`src/rtl/spi_master_ctrl_if.sv`:
```
// Requester-side byte port plus SPI pins of the SPI master controller.
interface spi_master_ctrl_if;
    logic       tx_valid;
    logic [7:0] tx_data;
    logic       tx_last;
    logic       tx_ready;
    logic       rx_valid;
    logic [7:0] rx_data;
    logic       busy;
    logic       ss;
    logic       sclk;
    logic       mosi;
    logic       miso;

    modport master (
        input  tx_valid, tx_data, tx_last, miso,
        output tx_ready, rx_valid, rx_data, busy, ss, sclk, mosi
    );

    modport slave (
        output tx_valid, tx_data, tx_last, miso,
        input  tx_ready, rx_valid, rx_data, busy, ss, sclk, mosi
    );
endinterface

```
`src/rtl/spi_master_ctrl.sv`:
```
// SPI mode-0 master, LSB first; queued bytes are framed under one ss assertion until tx_last.
// Phase timing comes from a down-counter reloaded on every state entry; all outputs are registered.
//
// state     | meaning
// IDLE      | ss high, waiting for the first byte of a frame
// SETUP     | ss low, bit0 on mosi ahead of the first sclk rise
// HIGH      | sclk high, miso captured on entry
// LOW       | sclk low, next mosi bit driven on entry
// BYTE_DONE | one-cycle rx_valid pulse
// WAIT_NEXT | frame open, ss held low until the next byte arrives
// HOLD      | ss hold time after the last byte of a frame
// GAP       | ss high before a new frame may start
module spi_master_ctrl #(
    parameter int CLK_DIV = 4,
    parameter int SS_GAP  = 4
) (
    input  logic              clk,
    input  logic              rst,
    spi_master_ctrl_if.master bus
);

    localparam int CNT_MAX = (CLK_DIV > SS_GAP) ? CLK_DIV : SS_GAP;
    localparam int CNT_W   = $clog2(CNT_MAX + 1);
    localparam logic [CNT_W-1:0] DIV_LOAD = CNT_W'(CLK_DIV - 1);
    localparam logic [CNT_W-1:0] GAP_LOAD = CNT_W'((SS_GAP > 0) ? SS_GAP - 1 : 0);

    typedef enum logic [2:0] {
        S_IDLE,
        S_SETUP,
        S_HIGH,
        S_LOW,
        S_BYTE_DONE,
        S_WAIT_NEXT,
        S_HOLD,
        S_GAP
    } state_t;

    state_t           state;
    logic [CNT_W-1:0] cnt;
    logic [2:0]       bit_idx;
    logic [2:0]       bit_nxt;
    logic [7:0]       tx_sr;
    logic [7:0]       rx_sr;
    logic             last_q;
    logic             accept;

    logic             ss_q;
    logic             sclk_q;
    logic             mosi_q;
    logic             tx_ready_q;
    logic             rx_valid_q;
    logic [7:0]       rx_data_q;
    logic             busy_q;

    assign bit_nxt = bit_idx + 3'd1;
    assign accept  = bus.tx_valid & tx_ready_q;

    assign bus.ss       = ss_q;
    assign bus.sclk     = sclk_q;
    assign bus.mosi     = mosi_q;
    assign bus.tx_ready = tx_ready_q;
    assign bus.rx_valid = rx_valid_q;
    assign bus.rx_data  = rx_data_q;
    assign bus.busy     = busy_q;

    always_ff @(posedge clk or posedge rst) begin
        if (rst) begin
            state      <= S_IDLE;
            cnt        <= '0;
            bit_idx    <= '0;
            tx_sr      <= '0;
            rx_sr      <= '0;
            last_q     <= 1'b0;
            ss_q       <= 1'b1;
            sclk_q     <= 1'b0;
            mosi_q     <= 1'b0;
            tx_ready_q <= 1'b0;
            rx_valid_q <= 1'b0;
            rx_data_q  <= '0;
            busy_q     <= 1'b0;
        end else begin
            rx_valid_q <= 1'b0;
            case (state)
                S_IDLE, S_WAIT_NEXT: begin
                    tx_ready_q <= 1'b1;
                    if (accept) begin
                        tx_sr      <= bus.tx_data;
                        last_q     <= bus.tx_last;
                        tx_ready_q <= 1'b0;
                        busy_q     <= 1'b1;
                        ss_q       <= 1'b0;
                        mosi_q     <= bus.tx_data[0];
                        bit_idx    <= '0;
                        cnt        <= DIV_LOAD;
                        state      <= S_SETUP;
                    end
                end
                S_SETUP, S_LOW: begin
                    if (cnt == '0) begin
                        sclk_q         <= 1'b1;
                        rx_sr[bit_idx] <= bus.miso;
                        cnt            <= DIV_LOAD;
                        state          <= S_HIGH;
                    end else begin
                        cnt <= cnt - 1'b1;
                    end
                end
                S_HIGH: begin
                    if (cnt == '0) begin
                        sclk_q <= 1'b0;
                        cnt    <= DIV_LOAD;
                        if (bit_idx == 3'd7) begin
                            rx_valid_q <= 1'b1;
                            rx_data_q  <= rx_sr;
                            state      <= S_BYTE_DONE;
                        end else begin
                            bit_idx <= bit_nxt;
                            mosi_q  <= tx_sr[bit_nxt];
                            state   <= S_LOW;
                        end
                    end else begin
                        cnt <= cnt - 1'b1;
                    end
                end
                S_BYTE_DONE: begin
                    if (last_q) begin
                        cnt   <= DIV_LOAD;
                        state <= S_HOLD;
                    end else begin
                        tx_ready_q <= 1'b1;
                        state      <= S_WAIT_NEXT;
                    end
                end
                S_HOLD: begin
                    if (cnt == '0) begin
                        // mosi returns low together with ss so neither toggles outside a frame
                        ss_q   <= 1'b1;
                        mosi_q <= 1'b0;
                        cnt    <= GAP_LOAD;
                        state  <= S_GAP;
                    end else begin
                        cnt <= cnt - 1'b1;
                    end
                end
                S_GAP: begin
                    if (cnt == '0) begin
                        busy_q     <= 1'b0;
                        tx_ready_q <= 1'b1;
                        state      <= S_IDLE;
                    end else begin
                        cnt <= cnt - 1'b1;
                    end
                end
                default: begin
                    state <= S_IDLE;
                end
            endcase
        end
    end

endmodule

```
`src/flat_wrapper.sv`:
```
// flat-port wrapper written by rule: the top's interface ports become plain ports
module spi_master_ctrl_flat 
#(
    parameter int CLK_DIV = 4,
    parameter int SS_GAP  = 4
)
  (clk, rst, bus_tx_valid, bus_tx_data, bus_tx_last, bus_miso, bus_tx_ready, bus_rx_valid, bus_rx_data, bus_busy, bus_ss, bus_sclk, bus_mosi);
  spi_master_ctrl_if bus_i ();
  input  logic clk;
  input  logic rst;
  input wire logic [$bits(bus_i.tx_valid)-1:0] bus_tx_valid;
  input wire logic [$bits(bus_i.tx_data)-1:0] bus_tx_data;
  input wire logic [$bits(bus_i.tx_last)-1:0] bus_tx_last;
  input wire logic [$bits(bus_i.miso)-1:0] bus_miso;
  output wire logic [$bits(bus_i.tx_ready)-1:0] bus_tx_ready;
  output wire logic [$bits(bus_i.rx_valid)-1:0] bus_rx_valid;
  output wire logic [$bits(bus_i.rx_data)-1:0] bus_rx_data;
  output wire logic [$bits(bus_i.busy)-1:0] bus_busy;
  output wire logic [$bits(bus_i.ss)-1:0] bus_ss;
  output wire logic [$bits(bus_i.sclk)-1:0] bus_sclk;
  output wire logic [$bits(bus_i.mosi)-1:0] bus_mosi;
  assign bus_i.tx_valid = bus_tx_valid;
  assign bus_i.tx_data = bus_tx_data;
  assign bus_i.tx_last = bus_tx_last;
  assign bus_i.miso = bus_miso;
  assign bus_tx_ready = bus_i.tx_ready;
  assign bus_rx_valid = bus_i.rx_valid;
  assign bus_rx_data = bus_i.rx_data;
  assign bus_busy = bus_i.busy;
  assign bus_ss = bus_i.ss;
  assign bus_sclk = bus_i.sclk;
  assign bus_mosi = bus_i.mosi;
  spi_master_ctrl #(.CLK_DIV(CLK_DIV), .SS_GAP(SS_GAP)) u_core (.clk(clk), .rst(rst), .bus(bus_i));
endmodule
```
`config.mk`:
```
export PLATFORM = ihp-sg13g2
export DESIGN_NAME = spi_master_ctrl_flat
export DESIGN_NICKNAME = d
export VERILOG_FILES = /design/src/rtl/spi_master_ctrl_if.sv /design/src/rtl/spi_master_ctrl.sv /design/src/flat_wrapper.sv
export SDC_FILE = /design/constraint.sdc
export NUM_CORES = 1
export LEC_CHECK = 0
export ABC_AREA = 1
export ABC_CLOCK_PERIOD_IN_PS = 1000
export BUFFER_PORTS_ARGS = -buffer_cell sg13g2_buf_2
export CORE_UTILIZATION = 51
export DETAILED_ROUTE_END_ITERATION = 8
export PLACE_DENSITY = 0.74
export SETUP_SLACK_MARGIN = 0.02
export SLEW_MARGIN = 10
export SYNTH_ARGS = -nofsm -noshare
export SYNTH_HDL_FRONTEND = slang
export SYNTH_SLANG_ARGS = --single-unit
export TNS_END_PERCENT = 30
```
`constraint.sdc`:
```
create_clock -name clk -period 1 [get_ports clk]
set_input_delay 0.1 -clock clk [delete_from_list [all_inputs] [get_ports clk]]
set_output_delay 0.1 -clock clk [all_outputs]
set_load 0.01 [all_outputs]
```
Word level (Yosys, flattened, before mapping)
Index checks and enable logic that the tools add are counted.
{"block": "totals", "reg_bits": 40, "latchBits": 0, "mem_bits_rw": 0, "romBits": 0, "input_bits": 13, "n_memories": 0}
{"block": "classes", "addsub": 2, "mul": 0, "n_div": 0, "n_lt_le_gt_ge": 3, "eq_ne": 17, "shift": 0, "muxes": 39, "bitwise_logic": 1, "n_reduce_logical": 23}
{"operator": "$mux 3", "n": 13}
{"operator": "$pmux 3 s6", "n": 1}
{"operator": "$reduce_and 3->1", "n": 6}
{"operator": "$eq 3x3->1 const B", "n": 5}
{"operator": "$mux 1", "n": 14}
{"operator": "$ne 2x1->1 const B", "n": 6}
{"operator": "$pmux 3 s4", "n": 1}
{"operator": "$reduce_and 5->1", "n": 2}
{"operator": "$bwmux 8", "n": 1}
{"operator": "$lt 3x4->1 const B", "n": 2}
{"operator": "$reduce_bool 2->1", "n": 4}
{"operator": "$eq 3x2->1 const B", "n": 2}
{"operator": "$logic_not 3->1", "n": 2}
{"operator": "$ne 2x2->1 const B", "n": 3}
{"operator": "$pmux 1 s2", "n": 3}
{"operator": "$pmux 1 s3", "n": 2}
{"operator": "$pmux 3 s2", "n": 1}
{"operator": "$reduce_bool 3->1", "n": 2}
{"operator": "$reduce_and 2->1", "n": 2}
{"operator": "$reduce_and 4->1", "n": 1}
{"operator": "$reduce_or 2->1", "n": 2}
{"operator": "$reduce_or 4->1", "n": 1}
{"operator": "$add 3x1->3 const B", "n": 1}
{"operator": "$bmux 1 s3", "n": 1}
{"operator": "other kinds (7)", "n": 7}

Depth between registers and ports, before layout
Gate-level depths: netlist of run 1.
{"block": "depth", "ltp_word": 6, "ltp_mapped": 10, "ltp_nobuf": 9}

Worst setup path before layout of run 1
OpenSTA, ideal clock, no wires.
{"block": "synth_timing", "path_kind": "register to register", "from": "register u_core.state[2]", "to": "register u_core.last_q", "setup_time_ns": 0.122, "arrival_time_ns": 0.891, "path_slack_ns": -0.013, "path_stages_with_launch": 7, "path_buffers": 1, "path_cell_list": "dfrbpq_1 inv_2 nand2_2 nand3_1 nor2_2 buf_8 mux2_1"}
{"block": "synth_between", "elab_chain_cells": 3, "word_cells_on_any_way": 4}
{"item": "start, declared", "line": "spi_master_ctrl.sv:38", "text": "state_t state;"}
{"item": "start signal, assigned", "line": "spi_master_ctrl.sv:68", "text": "state <= S_IDLE;"}
{"item": "start signal, assigned", "line": "spi_master_ctrl.sv:95", "text": "state <= S_SETUP;"}
{"item": "start signal, assigned", "line": "spi_master_ctrl.sv:103", "text": "state <= S_HIGH;"}
{"item": "$eq 3x3->1 / $logic_not 3->1 (equally long branches)", "line": "spi_master_ctrl.sv:83", "text": "case (state)"}
{"item": "$reduce_or 2->1 *", "line": "spi_master_ctrl.sv:83"}
{"item": "$reduce_and 2->1 (no source line) *"}
{"item": "end signal, assigned", "line": "spi_master_ctrl.sv:88", "text": "last_q <= bus.tx_last;"}
{"item": "end, declared", "line": "spi_master_ctrl.sv:44", "text": "logic last_q;"}
Mark *: on every way between the ends. The rest lies on a longest branch, timed or not.
A chain may end at the register's enable or synchronous reset.

Final worst setup path of run 1
{"block": "layout_timing", "from": "register u_core.state[0]", "to": "register u_core.bit_idx[0]"}
{"block": "layout_between", "elab_chain_cells": 4, "word_cells_on_any_way": 10}
{"item": "$eq 3x3->1 / $logic_not 3->1 (equally long branches)", "line": "spi_master_ctrl.sv:83"}
{"item": "$reduce_or 2->1", "line": "spi_master_ctrl.sv:83"}
{"item": "$ne 2x1->1 (no source line) / $reduce_bool 2->1 (equally long branches)"}
{"item": "$reduce_and 4->1 (no source line)"}
{"item": "end signal, assigned", "line": "spi_master_ctrl.sv:117", "text": "bit_idx <= bit_nxt;"}
{"item": "end, declared", "line": "spi_master_ctrl.sv:40", "text": "logic [2:0] bit_idx;"}
Parallel ways exist; a longest one is shown, timed or not.

==> metrics.cfg, run 1 <==
[route]
wl_per_cell_um=19.9
vias=1527
detail_route.vias_per_cell=5.49
wl_um=5520
drt_pre_antenna_iters=4
postRouteAntennaNets=0
drc=0
drt_iter0_drc=66

[placement]
gp_congestion=0.469
dp_hpwl_um=4100
port-buffer-count=26
dp.cells=254

[outcome]
status=finished, violations left
violations=setup timing

[sta]
rsz0062_at_grt=true
final_min_period_over_clock_period_pct=102
drv_fanout=0
worst_slew_pin_slew_ps=233
worst_slack_ps=-15.2
fin_crit_ps=1020
finalHoldViolCount=0
fin_skew_ps=8.39
fmax_ghz=0.985
slew_viol_final=0
relSlewSlack_pct=90.7
whs_ps=64.8
setup_viol=8

[clocking]
htree_num_levels=3
cts_root_buf=buf_4
cts_buffers=9
clk_latency_ps=220
cts.sinks=40
path_clk_slew_ps=40
postCtsHoldBufs=0
cts_tree=done
clockBufferDepth=2

[setup_path]
cp_top_family=simple AND/OR/NAND/NOR gates
path_cells=buf_1, nor2_2, inv_2, nor2_2, buf_2, nand2_2, nand2_2, nor2b_2, nor2_1, a21oi_1
worstSetupEndpointType=flop
r2r-end=u_core.bit_idx[0]
crit_required_ps=1100
start_kind=flop
path_class=reg2reg
slowest_stage=dfrbpq_2
arrival_ps=1110
r2r_cells=10
r2r-start=u_core.state[0]
cpPeakStageDelay_ps=220
cp_max_fo=5
crit_buf_inv=3
r2r_slack_ps=-20

[grt]
grt_pass1_wl_um=8650
grt_pass1_vias=1574
antenna_found_initial=0
gr-total-overflow=0
grt.total_usage_pct=5.60
grt_max_degree=9

[logic_synthesis]
syn_nets=217
syn_area_um2=3550
ys_seq_elements=40
synthCells=204
yosysUniqueCellTypes=23
synth_top_area_share_pct=55.3
synth_flop_cell=dfrbpq_1
syn_area_per_cell_um2=17.4
synthTopCellsByArea=dfrbpq_1, mux2_1, nand2_1
synth_warnings=1
ys_seq_area_share_pct=55.3
post-synth-top-area-cell=dfrbpq_1

[pwr]
powerDensity_nw_per_um2=1320
total_power_mw=5.62
p_leak_nw=171
ir_drop_mv=12.6

[floorplan]
io_pins=27
dieArea_um2=14000
die_w_um=118
die_y_um=118
start_util_pct=53.8
rows=21
taps=0
core_region_area_um2=6590

[flow_run]
max_cap_viol_count=0

[min_path]
min_from=bus_tx_data[5]
hold_depth=2
hold_class=in2reg
holdPathEnd=u_core.tx_sr[5]

[finish]
fillers=342
fin_cells=278
n_antenna_cell=0
synthToLayoutAreaGrowth_pct=20.2
layout.nets=287
layout-drive-gt1-share_pct=30.6

==> per-stage QoR <==
step	area [um^2]	TNS [ps]	utilization (%)	worst slack [ps]
global route	4260	-1290	64.7	-72.1
floorplan	3550	-0.680	-	-0.0850
CTS	4180	0	63.4	18.8
detailed placement	3970	-5.75	60.2	-5.75
finish	4260	-106	64.7	-15.2
global placement	3970	0	60.2	20.1
==> report_power, final <==
part | internal (mW) | switching [mW]
registers | 2.89 | 0.227
clock network | 0.397 | 0.353
logic | 0.766 | 0.985
total | 4.05 | 1.56
==> cell type report <==
class / instances / area, um^2 / share of cell area [%]
Clock buffer: 15 / 174 / 4.09
Inverter: 26 / 172 / 4.04
Multi-Input combinational cell: 135 / 1380 / 32.4
Sequential cell: 40 / 1970 / 46.2
Timing Repair Buffer: 62 / 562 / 13.2
==> worst reg2reg max path: stages, from the launching register on <==
cell and delay [ps]:
dfrbpq_2 220, buf_1 90, nor2_2 40, inv_2 40
nor2_2 40, buf_2 90, nand2_2 50, nand2_2 70
nor2b_2 110, nor2_1 50, a21oi_1 80
==> how the worst max path moves through the flow <==
stage | end | depth (start not counted) | from
2_1_floorplan | u_core.bus.rx_data[0] | 9 | u_core.state[1]
3_3_place_gp | u_core.state[0] | 7 | u_core.state[2]
3_5_place_dp | u_core.bit_idx[0] | 10 | u_core.state[1]
4_1_cts | u_core.bit_idx[0] | 7 | u_core.cnt[0]
5_1_grt | u_core.rx_sr[2] | 7 | u_core.cnt[2]
6_report | u_core.bit_idx[0] | 10 | u_core.state[0]
==> registers in the layout (all words and copies together), names as in the netlist <==
name,flops
u_core.bus.rx_data,8
u_core.rx_sr,8
u_core.tx_sr,8
u_core.bit_idx,3
u_core.cnt,3
u_core.state,3
u_core.bus.busy,1
u_core.bus.mosi,1
u_core.bus.rx_valid,1
u_core.bus.sclk,1
u_core.bus.ss,1
u_core.bus.tx_ready,1
u_core.last_q,1
==> repair_timing <==
action	4_1_cts	5_1_grt
setup buffers	4	5
resized for setup	3	15
pin swaps	3	9
setup endpoints to repair	13	34
hold endpoints to repair	0	0
==> Yosys cell counts, drive strengths merged (2+ instances only) <==
master   n
buf      3
xnor2    2
nor3     6
nand2   41
nor2    19
nand4    2
dfrbpq  40
nand3   14
a21oi    5
mux2    16
o21ai   24
nor2b    3
inv     26
==> placed cells by master, fill, tap and decap left out, types with 2 or more instances in the layout <==
master	instances
nor2_1	11
buf_8	3
nor3_2	3
buf_2	35
nor2_2	8
nand2_2	8
buf_1	30
dfrbpq_1	34
nor2b_2	2
nand2_1	33
o21ai_1	24
xnor2_1	2
buf_4	9
inv_1	17
nand3_1	14
mux2_1	16
nand4_1	2
a21oi_1	3
dfrbpq_2	6
inv_2	7
a21oi_2	2
nor3_1	3
==> cells by family (layout without fill, tap and decap cells) <==
| kind of cell | Yosys count | after routing | share of synthesized area [%] |
|---|---|---|---|
| simple gates | 86 | 86 | 20.9 |
| mux | 16 | 16 | 8.19 |
| xor+xnor | 2 | 2 | 0.819 |
| flops | 40 | 40 | 55.3 |
| buf+inv | 29 | 103 | 6.60 |
| compound gates | 31 | 31 | 8.24 |
==> layer usage <==
| metal | GRT usage, % | routed length, um |
|---|---|---|
| Metal2 | 13.2 | 2790 |
| Metal3 | 9.42 | 2570 |
| Metal4 | 0.237 | 165 |
| Metal5 | 0 | 2 |
(Power assumes the default switching activity.)
==> run 2, diff against run 1 <==
Settings changed: RECOVER_POWER from default to 25.
==> metrics.cfg, run 2 (synthesis results as in run 1) <==
[outcome]
status=finished, violations left  ; unchanged
violations=setup timing  ; unchanged

[route]
metal2_length_um=2800  ; was 2790 um
vias=1528  ; was 1527
dr_wl_metal3_um=2540  ; was 2570 um
detail_route.vias_per_cell=5.50  ; was 5.49
drc=0  ; unchanged
wl_um=5510  ; was 5520 um
drt_pre_antenna_iters=4  ; unchanged
metal4WireLength_um=164  ; was 165 um
drt_iter0_drc=61  ; was 66
postRouteAntennaNets=0  ; unchanged
wl_per_cell_um=19.8  ; was 19.9 um

[grt]
gr-total-overflow=0  ; unchanged
grt_max_degree=9  ; unchanged
grt_pass1_vias=1574  ; unchanged
grt_pass1_wl_um=8650  ; unchanged
grt.total_usage_pct=5.60  ; unchanged
antenna_found_initial=0  ; unchanged

[flow_run]
max_cap_viol_count=0  ; unchanged

[finish]
layout.nets=287  ; unchanged
n_antenna_cell=0  ; unchanged
fin_cells=278  ; unchanged
layout-drive-gt1-share_pct=29.5  ; was 30.6%
utilization_pct=64.4  ; was 64.7%
final_area_um2=4240  ; was 4260 um^2
synthToLayoutAreaGrowth_pct=19.7  ; was 20.2%
layout_common_cells=buf_2, dfrbpq_1, nand2_1, buf_1, o21ai_1  ; unchanged

[floorplan]
taps=0  ; unchanged
start_util_pct=53.8  ; unchanged
dieArea_um2=14000  ; unchanged
io_pins=27  ; unchanged
core_region_area_um2=6590  ; unchanged
rows=21  ; unchanged
die_w_um=118  ; unchanged
die_y_um=118  ; unchanged

[sta]
final_min_period_over_clock_period_pct=102  ; about the same
setup_viol=8  ; unchanged
worst_slack_ps=-15.7  ; was -15.2 ps
slew_viol_final=0  ; unchanged
fin_crit_ps=1020  ; about the same
finalHoldViolCount=0  ; unchanged
fmax_ghz=0.985  ; about the same
drv_fanout=0  ; unchanged
rsz0062_at_grt=true  ; unchanged
whs_ps=64.2  ; was 64.8 ps
worst_slew_pin_slew_ps=237  ; was 233 ps
fin_skew_ps=9.19  ; was 8.39 ps
relSlewSlack_pct=90.6  ; was 90.7%

[clocking]
clk_latency_ps=220  ; about the same
cts_buffers=9  ; unchanged
path_clk_slew_ps=40  ; about the same
cts.sinks=40  ; unchanged
cts_root_buf=buf_4  ; unchanged
cts_tree=done  ; unchanged
clockBufferDepth=2  ; unchanged
htree_num_levels=3  ; unchanged

[setup_path]
path_class=reg2reg  ; unchanged
cp_max_fo=5  ; unchanged
start_kind=flop  ; unchanged
crit_required_ps=1100  ; about the same
worstSetupEndpointType=flop  ; unchanged
arrival_ps=1110  ; about the same

[placement]
port-buffer-count=26  ; unchanged
postPlaceCellArea_um2=3970  ; unchanged
gp_congestion=0.469  ; unchanged
pre_cts_ws_ps=-5.75  ; unchanged
dp_hpwl_um=4100  ; unchanged
dp.cells=254  ; unchanged

[pwr]
p_leak_nw=171  ; about the same
powerDensity_nw_per_um2=1320  ; about the same
ir_drop_mv=12.6  ; about the same

[min_path]
hold_class=in2reg  ; unchanged

## run 2: area by class of cell
cell class | instances | area, um^2
fill | 345 | 2350
sequential | 40 | 1970
multi-input combinational | 135 | 1380
timing repair buffer | 62 | 544
clock buffer | 15 | 174
inverter | 26 | 171
## run 2: worst max-delay path: stages (launching register included)
cell      delay (ps)
dfrbpq_2         220
buf_1             90
nor2_2            40
inv_2             40
nor2_2            40
buf_2             90
nand2_2           50
nand2_2           70
nor2b_2          110
nor2_1            50
a21oi_1           80
## run 2: routing by layer
layer | global-route usage, % | part of all wire [%]
Metal2 | 13.2 | 51
Metal4 | 0.237 | 3.0
Metal3 | 9.42 | 46
Metal5 | 0 | 0.036
## run 2: timing repair
item | in CTS | in global routing
setup buffers | 4 | 5
pin swaps | 3 | 9
hold endpoints to repair | 0 | 0
gates resized for setup | 3 | 15
hold buffers | 0 | 0
setup endpoints to repair | 13 | 34
## run 2: final timing paths
check / start / to / slack, ps / cells past startpoint
min in group asynchronous: rst / u_core.cnt[2] / 170 / 2
hold reg to reg: u_core.rx_sr[3] / u_core.rx_sr[3] / 290 / 2
hold / removal: bus_tx_data[5] / u_core.tx_sr[5] / 60 / 2
setup reg to reg: u_core.state[0] / u_core.bit_idx[0] / -20 / 10
setup / recovery: u_core.state[0] / u_core.bit_idx[0] / -20 / 10
max in group asynchronous: rst / u_core.tx_sr[2] / 320 / 4
## run 2: report_power, final
part	total (mW)	internal (mW)	switching, mW
logic	1.75	0.762	0.983
registers	3.11	2.89	0.224
clock network	0.752	0.397	0.355
total	5.61	4.05	1.56
## run 2: per-stage QoR
| step | power (mW) | TNS (ps) |
|---|---|---|
| 3_3_place_gp | 4.68 | 0 |
| 6_report | 5.61 | -106 |
| 4_1_cts | 5.50 | 0 |
| 5_1_grt | 5.95 | -1290 |
| 2_1_floorplan | 4.23 | -0.680 |
| 3_5_place_dp | 4.71 | -5.75 |
==> run 3, diff against run 2 <==
Settings changed: SKIP_CTS_REPAIR_TIMING from default to 1.
==> metrics.cfg, run 3 (synthesis results as in run 1) <==
[outcome]
status=finished, violations left  ; unchanged
violations=setup timing  ; unchanged

[route]
postRouteAntennaNets=0  ; unchanged
detail_route.vias_per_cell=5.51  ; was 5.50
drc=0  ; unchanged
drt_pre_antenna_iters=4  ; unchanged
dr_wl_metal3_um=2560  ; was 2540 um
drt_iter0_drc=76  ; was 61
wl_per_cell_um=20.2  ; was 19.8 um
metal2_length_um=2850  ; was 2800 um
metal4WireLength_um=121  ; was 164 um
wl_um=5530  ; was 5510 um
vias=1511  ; was 1528

[floorplan]
start_util_pct=53.8  ; unchanged
rows=21  ; unchanged
taps=0  ; unchanged
die_w_um=118  ; unchanged
io_pins=27  ; unchanged
dieArea_um2=14000  ; unchanged
core_region_area_um2=6590  ; unchanged
die_y_um=118  ; unchanged

[pwr]
powerDensity_nw_per_um2=1320  ; about the same
p_leak_nw=173  ; was 171 nW
ir_drop_mv=21.7  ; was 12.6 mV

[setup_path]
path_cells=inv_4, nand2_2, nand3_1, buf_2, nand2_2, nor2b_2, nor2_2, a21oi_2  ; was buf_1, nor2_2, inv_2, nor2_2, buf_2, nand2_2, nand2_2, nor2b_2, nor2_1, a21oi_1
slowest_stage=dfrbpq_2  ; unchanged
path_class=reg2reg  ; unchanged
crit_top_cell=nand2_2
worstSetupEndpointType=flop  ; unchanged
cp_max_fo=5  ; unchanged
cpPeakStageDelay_ps=230  ; was 220 ps
arrival_ps=1140  ; was 1110 ps
start_kind=flop  ; unchanged
crit_buf_inv=2  ; was 3
cp_top_family=simple AND/OR/NAND/NOR gates  ; unchanged
crit_required_ps=1100  ; about the same

[finish]
final_area_um2=4230  ; was 4240 um^2
n_antenna_cell=0  ; unchanged
layout_commonest_cell=dfrbpq_1
layout_common_cells=dfrbpq_1, buf_2, nand2_1, buf_1, o21ai_1  ; was buf_2, dfrbpq_1, nand2_1, buf_1, o21ai_1
layout.nets=283  ; was 287
synthToLayoutAreaGrowth_pct=19.2  ; was 19.7%
layout-drive-gt1-share_pct=30.7  ; was 29.5%

[flow_run]
max_cap_viol_count=0  ; unchanged

[placement]
postPlaceCellArea_um2=3970  ; unchanged
port-buffer-count=26  ; unchanged
gp_congestion=0.469  ; unchanged
dp_hpwl_um=4100  ; unchanged
pre_cts_ws_ps=-5.75  ; unchanged

[grt]
grt_max_degree=9  ; unchanged
grt.total_usage_pct=5.52  ; was 5.60%
antenna_found_initial=0  ; unchanged
gr-total-overflow=0  ; unchanged
grt_pass1_vias=1560  ; was 1574
grt_pass1_wl_um=8550  ; was 8650 um

[clocking]
cts_root_buf=buf_4  ; unchanged
cts_tree=done  ; unchanged
path_clk_slew_ps=40  ; about the same
clockBufferDepth=2  ; unchanged
cts.sinks=40  ; unchanged
clk_latency_ps=220  ; about the same
cts_buffers=9  ; unchanged
htree_num_levels=3  ; unchanged

[sta]
fmax_ghz=0.965  ; was 0.985 GHz
slew_viol_final=0  ; unchanged
finalHoldViolCount=0  ; unchanged
fin_crit_ps=1040  ; was 1020 ps
rsz0062_at_grt=true  ; unchanged
fin_skew_ps=9.22  ; was 9.19 ps
setup_viol=6  ; was 8
relSlewSlack_pct=90.5  ; was 90.6%
final_min_period_over_clock_period_pct=104  ; was 102%
worst_slack_ps=-35.9  ; was -15.7 ps
drv_fanout=0  ; unchanged
worst_slew_pin_slew_ps=238  ; was 237 ps

[min_path]
hold_class=in2reg  ; unchanged

run 3: per-layer routing:
layer	track usage [%]	up-vias	share of wire, %
Metal1	-	841	-
Metal5	0	-	0
Metal2	12.8	647	52
Metal4	0.237	0	2.2
Metal3	9.42	23	46
run 3: metrics by stage:
stage          instances  TNS (ps)  hold WS [ps]  power (mW)  utilization [%]
3_5_place_dp         254     -5.75           282        4.71             60.2
2_1_floorplan        204    -0.680           212        4.23                -
3_3_place_gp         254         0           277        4.68             60.2
6_report             274     -99.2          65.2        5.60             64.1
5_1_grt              274     -2220          44.3        5.94             64.1
4_1_cts              269     -14.5          57.6        5.47             62.8
run 3: worst paths after layout:
path,from,endpoint,slack (ps),cells after the start
worst max-delay path,u_core.state[2],u_core.bit_idx[0],-40,8
worst min-delay path,bus_tx_data[5],u_core.tx_sr[5],70,2
worst max register to register,u_core.state[2],u_core.bit_idx[0],-40,8
worst min register to register,u_core.rx_sr[5],u_core.rx_sr[5],290,2
max in group asynchronous,rst,u_core.tx_sr[2],320,4
min in group asynchronous,rst,u_core.cnt[1],180,2
run 3: where the power goes:
| group | internal [mW] | switching (mW) | total (mW) |
|---|---|---|---|
| Sequential | 2.89 | 0.226 | 3.11 |
| Combinational | 0.745 | 0.987 | 1.73 |
| Clock | 0.397 | 0.354 | 0.751 |
| Total | 4.03 | 1.57 | 5.60 |
run 3: final cells by class:
class	count	area (um^2)
Clock buffer	15	174
Fill cell	339	2370
Inverter	26	169
Multi-Input combinational cell	135	1400
Sequential cell	40	1970
Timing Repair Buffer	58	515
